### src/rtl/ram_port_arbiter.sv
// Two-client round-robin arbiter for a single RAM read/write port.
// The winner is issued one cycle after its request, and its read data returns one cycle later.
module ram_port_arbiter #(
   parameter int unsigned DATA_WIDTH    = 8,
   parameter int unsigned ADDRESS_WIDTH = 8
) (
   input  logic                     clk,
   input  logic                     rst,
   input  logic                     c0_req,
   input  logic                     c0_we,
   input  logic [ADDRESS_WIDTH-1:0] c0_addr,
   input  logic [DATA_WIDTH-1:0]    c0_wdata,
   output logic                     c0_ack,
   output logic                     c0_rvalid,
   output logic [DATA_WIDTH-1:0]    c0_rdata,
   input  logic                     c1_req,
   input  logic                     c1_we,
   input  logic [ADDRESS_WIDTH-1:0] c1_addr,
   input  logic [DATA_WIDTH-1:0]    c1_wdata,
   output logic                     c1_ack,
   output logic                     c1_rvalid,
   output logic [DATA_WIDTH-1:0]    c1_rdata,
   output logic [ADDRESS_WIDTH-1:0] ram_addr,
   output logic [DATA_WIDTH-1:0]    ram_data,
   output logic                     ram_we,
   input  logic [DATA_WIDTH-1:0]    ram_q,
   output logic                     busy
);

   localparam logic PTR_C0 = 1'b0;
   localparam logic PTR_C1 = 1'b1;

   logic                  ptr;
   logic                  elig0, elig1;
   logic                  grant0, grant1;
   logic                  tag1_valid, tag1_id;
   logic                  tag2_valid, tag2_id;
   logic [DATA_WIDTH-1:0] hold0, hold1;

   // A client in its ack cycle is masked so a still-held req is not issued twice.
   always_comb begin
      elig0  = c0_req & ~c0_ack;
      elig1  = c1_req & ~c1_ack;
      grant0 = elig0 & (~elig1 | (ptr == PTR_C0));
      grant1 = elig1 & (~elig0 | (ptr == PTR_C1));
   end

   always_ff @(posedge clk) begin
      if (rst) begin
         ptr        <= PTR_C0;
         c0_ack     <= 1'b0;
         c1_ack     <= 1'b0;
         ram_we     <= 1'b0;
         ram_addr   <= '0;
         ram_data   <= '0;
         tag1_valid <= 1'b0;
         tag1_id    <= 1'b0;
         tag2_valid <= 1'b0;
         tag2_id    <= 1'b0;
         hold0      <= '0;
         hold1      <= '0;
      end else begin
         c0_ack <= grant0;
         c1_ack <= grant1;
         ram_we <= 1'b0;
         if (grant0) begin
            ram_addr <= c0_addr;
            ram_data <= c0_wdata;
            ram_we   <= c0_we;
            ptr      <= PTR_C1;
         end else if (grant1) begin
            ram_addr <= c1_addr;
            ram_data <= c1_wdata;
            ram_we   <= c1_we;
            ptr      <= PTR_C0;
         end
         // Stage 1 covers the issue cycle, stage 2 the cycle ram_q is valid.
         tag1_valid <= (grant0 & ~c0_we) | (grant1 & ~c1_we);
         tag1_id    <= grant1;
         tag2_valid <= tag1_valid;
         tag2_id    <= tag1_id;
         if (c0_rvalid) hold0 <= ram_q;
         if (c1_rvalid) hold1 <= ram_q;
      end
   end

   assign c0_rvalid = tag2_valid & ~tag2_id;
   assign c1_rvalid = tag2_valid & tag2_id;
   // ram_q is only valid in the return cycle, so it bypasses the holding register then.
   assign c0_rdata  = c0_rvalid ? ram_q : hold0;
   assign c1_rdata  = c1_rvalid ? ram_q : hold1;
   assign busy      = c0_ack | c1_ack | tag1_valid | tag2_valid;

endmodule

### config.mk
export PLATFORM = ihp-sg13g2
export DESIGN_NAME = ram_port_arbiter
export DESIGN_NICKNAME = d
export VERILOG_FILES = /design/src/rtl/ram_port_arbiter.sv
export SDC_FILE = /design/constraint.sdc
export NUM_CORES = 1
export LEC_CHECK = 0
export ABC_AREA = 1
export BUFFER_PORTS_ARGS = -buffer_cell sg13g2_buf_2
export CAP_MARGIN = 25
export CORE_UTILIZATION = 45
export DETAILED_ROUTE_END_ITERATION = 8
export GPL_ROUTABILITY_DRIVEN = 0
export PLACE_DENSITY = 0.72
export SYNTH_ARGS = -nofsm -noshare
export SYNTH_HDL_FRONTEND = slang
export SYNTH_SLANG_ARGS = --single-unit
### constraint.sdc
create_clock -name clk -period 1.2 [get_ports clk]
set_clock_uncertainty 0.1 [all_clocks]
set_input_delay 0.06 -clock clk [delete_from_list [all_inputs] [get_ports clk]]
set_output_delay 0.06 -clock clk [all_outputs]
set_load 0.03 [all_outputs]
======== Word level (Yosys, flattened, before mapping) ========
Index checks and enable logic that the tools add are counted.
storage, ports and cells
  bits in registers ....................... 39
  input bits .............................. 46
  output and inout port bits .............. 38
  logic and storage cells ................. 44
operators by class
  mux-type cells .......................... 10
  bitwise logic cells ..................... 22
  reductions and logical operators ........ 1
operators by type and width
  operator            count
  8-bit two-way mux   6
  1-bit AND           8
  1-bit NOT           8
  1-bit bitwise OR    6
  1-bit two-way mux   4
  2-bit nonzero test  1

======== Depth between registers and ports, before layout ========
  word-level depth ........................ 7
  depth in mapped cells ................... 8
  depth with buffers taken out ............ 7

======== Worst setup path before layout ========
Ideal clock, no wire load.
  path type ............................... flip-flop to flip-flop
  from .................................... register, netlist name tag1_id
  to ...................................... register ram_addr[0]
  library setup time ...................... 0.122 ns
  arrival time ............................ 0.804 ns
  slack ................................... 0.174 ns
  stages on the path, launching flop included .. 9
  path through ............................ dfrbpq_1 -> inv_4 -> nand3_1 -> buf_4 -> nand2_2 -> buf_8 -> nand2_2 -> nand2_2 -> a21oi_2
RTL lines
  element                 line  text
  end signal: assignment  67    ram_addr <= c0_addr;
  end signal: assignment  72    ram_addr <= c1_addr;
  end: declaration        23    output logic [ADDRESS_WIDTH-1:0] ram_addr,

======== Worst setup path in the final report ========
  from .................................... register tag2_valid
  to ...................................... output c0_rdata[1]
between the ends
  word-level cells in the longest chain between the ends .. 2
RTL lines
  element                   line  text
  start: declaration        37    logic tag2_valid, tag2_id;
  start signal: assignment  80    tag2_valid <= tag1_valid;
  1-bit AND                 87    assign c0_rvalid = tag2_valid & ~tag2_id;
  8-bit two-way mux         -
  end: declaration          15    output logic [DATA_WIDTH-1:0] c0_rdata,
Every way passes these cells.

==> results.cfg <==
[yosys]
synthTopCellsByCount = nand2_1 (63), dfrbpq_1 (39), inv_1 (39)
ys_seq_elements = 39
synthDominantCellAreaShare_pct = 51.1
synthCells = 256
yosysMostFrequentCell = nand2_1
synth_warnings = 1
synth_area_leaders = dfrbpq_1 (51%), nand2_1 (12%), nand2_2 (7.0%)
ys_seq_area_share_pct = 51.1
synth_top_cell_by_area = dfrbpq_1
syn_area_sq_um = 3740
syn-mean-instance-area_sq_um = 14.6
ys.flop_type = dfrbpq_1
synth_cell_type_count = 19

[power]
p_leak_nw = 185
powerDensity_nw_per_um2 = 532
vdd_drop_max_v = 0.00373

[setup_path]
cpLargestDelayFamily = buffers and inverters
r2r_cells = 7
cp_data_required_time_ns = 1.04
crit_arrival_ns = 0.97
end_kind = output pin
critPathMaxStageDelay_ns = 0.20
cp_max_fo = 5
cp-start-kind = flop
crit_type = flop to output pin
cp.depth = 7
cp_common_cell = nand2_1
cpMaxStageDelayCell = dfrbpq_1
worstPathCellList = inv_1 > nor2_2 > buf_8 > buf_1 > nand2_1 > nand2_1 > buf_2
path_buf_inv = 4

[routing]
vias_per_cell = 4.83
drt_iter0_drc = 115
wl_metal4_um = 84
via_count = 2078
ant_nets = 0
first_pass_iters = 4
wl_per_cell_um = 20.1
wirelength_um = 8640
route.metal3.wl_um = 3680
remaining_drc_errors = 0
wl_metal2_um = 4870
routed.top_layer = Metal4

[timing]
worst_pin_slew_ns = 0.195
max_freq_mhz = 885
finalMaxSlewViolations = 0
worst_hold_slack_ns = 0.0124
fin_crit_ns = 1.13
post-route-period-util_pct = 94.2
fanout_violations = 0
slew_headroom_pct = 92.2
timing_hold_violations_final = 0
finalSetupViolations = 0

[floorplanning]
die_area_sq_um = 15900
core_sq_um = 7890
num_io_pins = 84
rows = 23
dieHeight_um = 126
nWellTaps = 0
die_w_um = 126
initial_utilization_pct = 47.4

[status]
outcome = finished, final reports clean

[clock_network]
cts.sinks = 39
cts_buffers = 9
clock_latency_ns = 0.22
cts_buffer_depth = 2
cts-root-buf = buf_4
h-tree-depth = 3
path_clk_slew_ns = 0.05
cts_tree = built

[flow_run]
max_cap_viol_count = 0

[placement]
portBuffers = 83
dp_hpwl_um = 6580

[final_layout]
n_antenna_cell = 0
final_nets = 477
syn_to_final_growth_pct = 46.3
utilization_pct = 69.3
drive_gt1_share_pct = 31.9

[global_route]
grt_usage_pct = 7.55
grt_pass1_wl_um = 13300
grt_pass1_vias = 2156
grt_max_degree = 9
grt_overflow = 0
antenna_found_initial = 0

[min_path]
whs_path_depth = 5
min_path_type = primary input to flop
==> where the power goes <==
group          switching [mW]  internal (mW)  total (mW)
clock                   0.282          0.277       0.560
sequential             0.0261           1.85        1.87
combinational           0.275          0.204       0.479
total                   0.583           2.33        2.91
==> worst paths after layout <==
path	start	end	slack [ns]
min	c0_wdata[2]	ram_data[2]	0.01
max	tag2_valid	c0_rdata[1]	0.07
min reg2reg	tag1_valid	tag2_valid	0.18
max reg2reg	tag1_id	ram_addr[6]	0.15
==> worst min-delay path: stages <==
cell and delay, ns:
buf_2 0.06, inv_1 0.03, nand3_1 0.07, nand2_1 0.05
a21oi_1 0.05
==> cell usage in the layout (no fill, tap or decap) <==
cell type,synthesis,routed
buf_8,1,2
buf_1,3,21
nand2_1,63,63
buf_4,1,9
nand2_2,24,24
nor2_2,2,2
tiehi,1,39
inv_4,3,4
buf_2,5,86
inv_1,39,40
a21oi_1,23,23
nand3_1,17,17
a21oi_2,10,10
nand2b_1,1,1
dlygate4sd3_1,0,27
dfrbpq_1,39,39
o21ai_1,19,19
nand4_1,1,1
nor2_1,3,3
==> metrics by stage <==
stage	std cells	cell area, sq um	setup TNS, ns	total power [mW]	setup WS (ns)
6_report	430	5470	0	2.91	0.0698
5_1_grt	430	5470	-0.0282	3.02	-0.0202
4_1_cts	425	5390	0	2.92	0.00925
3_5_place_dp	388	4820	0	2.30	0.150
3_3_place_gp	388	4820	0	2.30	0.198
2_1_floorplan	294	4010	0	2.14	0.174
==> per-layer routing <==
| metal | GRT usage [%] | vias up |
|---|---|---|
| Metal5 | 0 | - |
| Metal4 | 0 | 0 |
| Metal3 | 11.5 | 21 |
| Metal2 | 19.8 | 917 |
| Metal1 | - | 1140 |
==> logic make-up (layout without fill, tap and decap cells) <==
logic type	after synthesis	after routing	synth area share, %
and+or+nand+nor	111	111	25.0
buffers and inverters	53	189	9.56
AOI/OAI and AO/OA	52	52	14.1
DFF	39	39	51.1
other	1	39	0.194
==> sequential cells by signal, summed over array words and instances (netlist names), 8 cells and up <==
name,cells
hold0,8
ram_data,8
hold1,8
ram_addr,8
==> area by class of cell <==
class | instances | area [sq um]
inverters | 43 | 256
multi-input cells | 163 | 1460
flip-flops and latches | 39 | 1910
clock inverters | 1 | 5.44
repair buffers | 136 | 1420
clock buffers | 9 | 131
tie cells | 39 | 283
fillers | 411 | 2420
==> what timing repair did <==
action,in CTS,in global routing
endpoints found under the hold margin,37,0
setup endpoints to repair,0,12
gates resized for setup,0,5
setup buffers,0,5
hold buffers,27,0
Note: power is estimated with default switching activity, not from simulation.
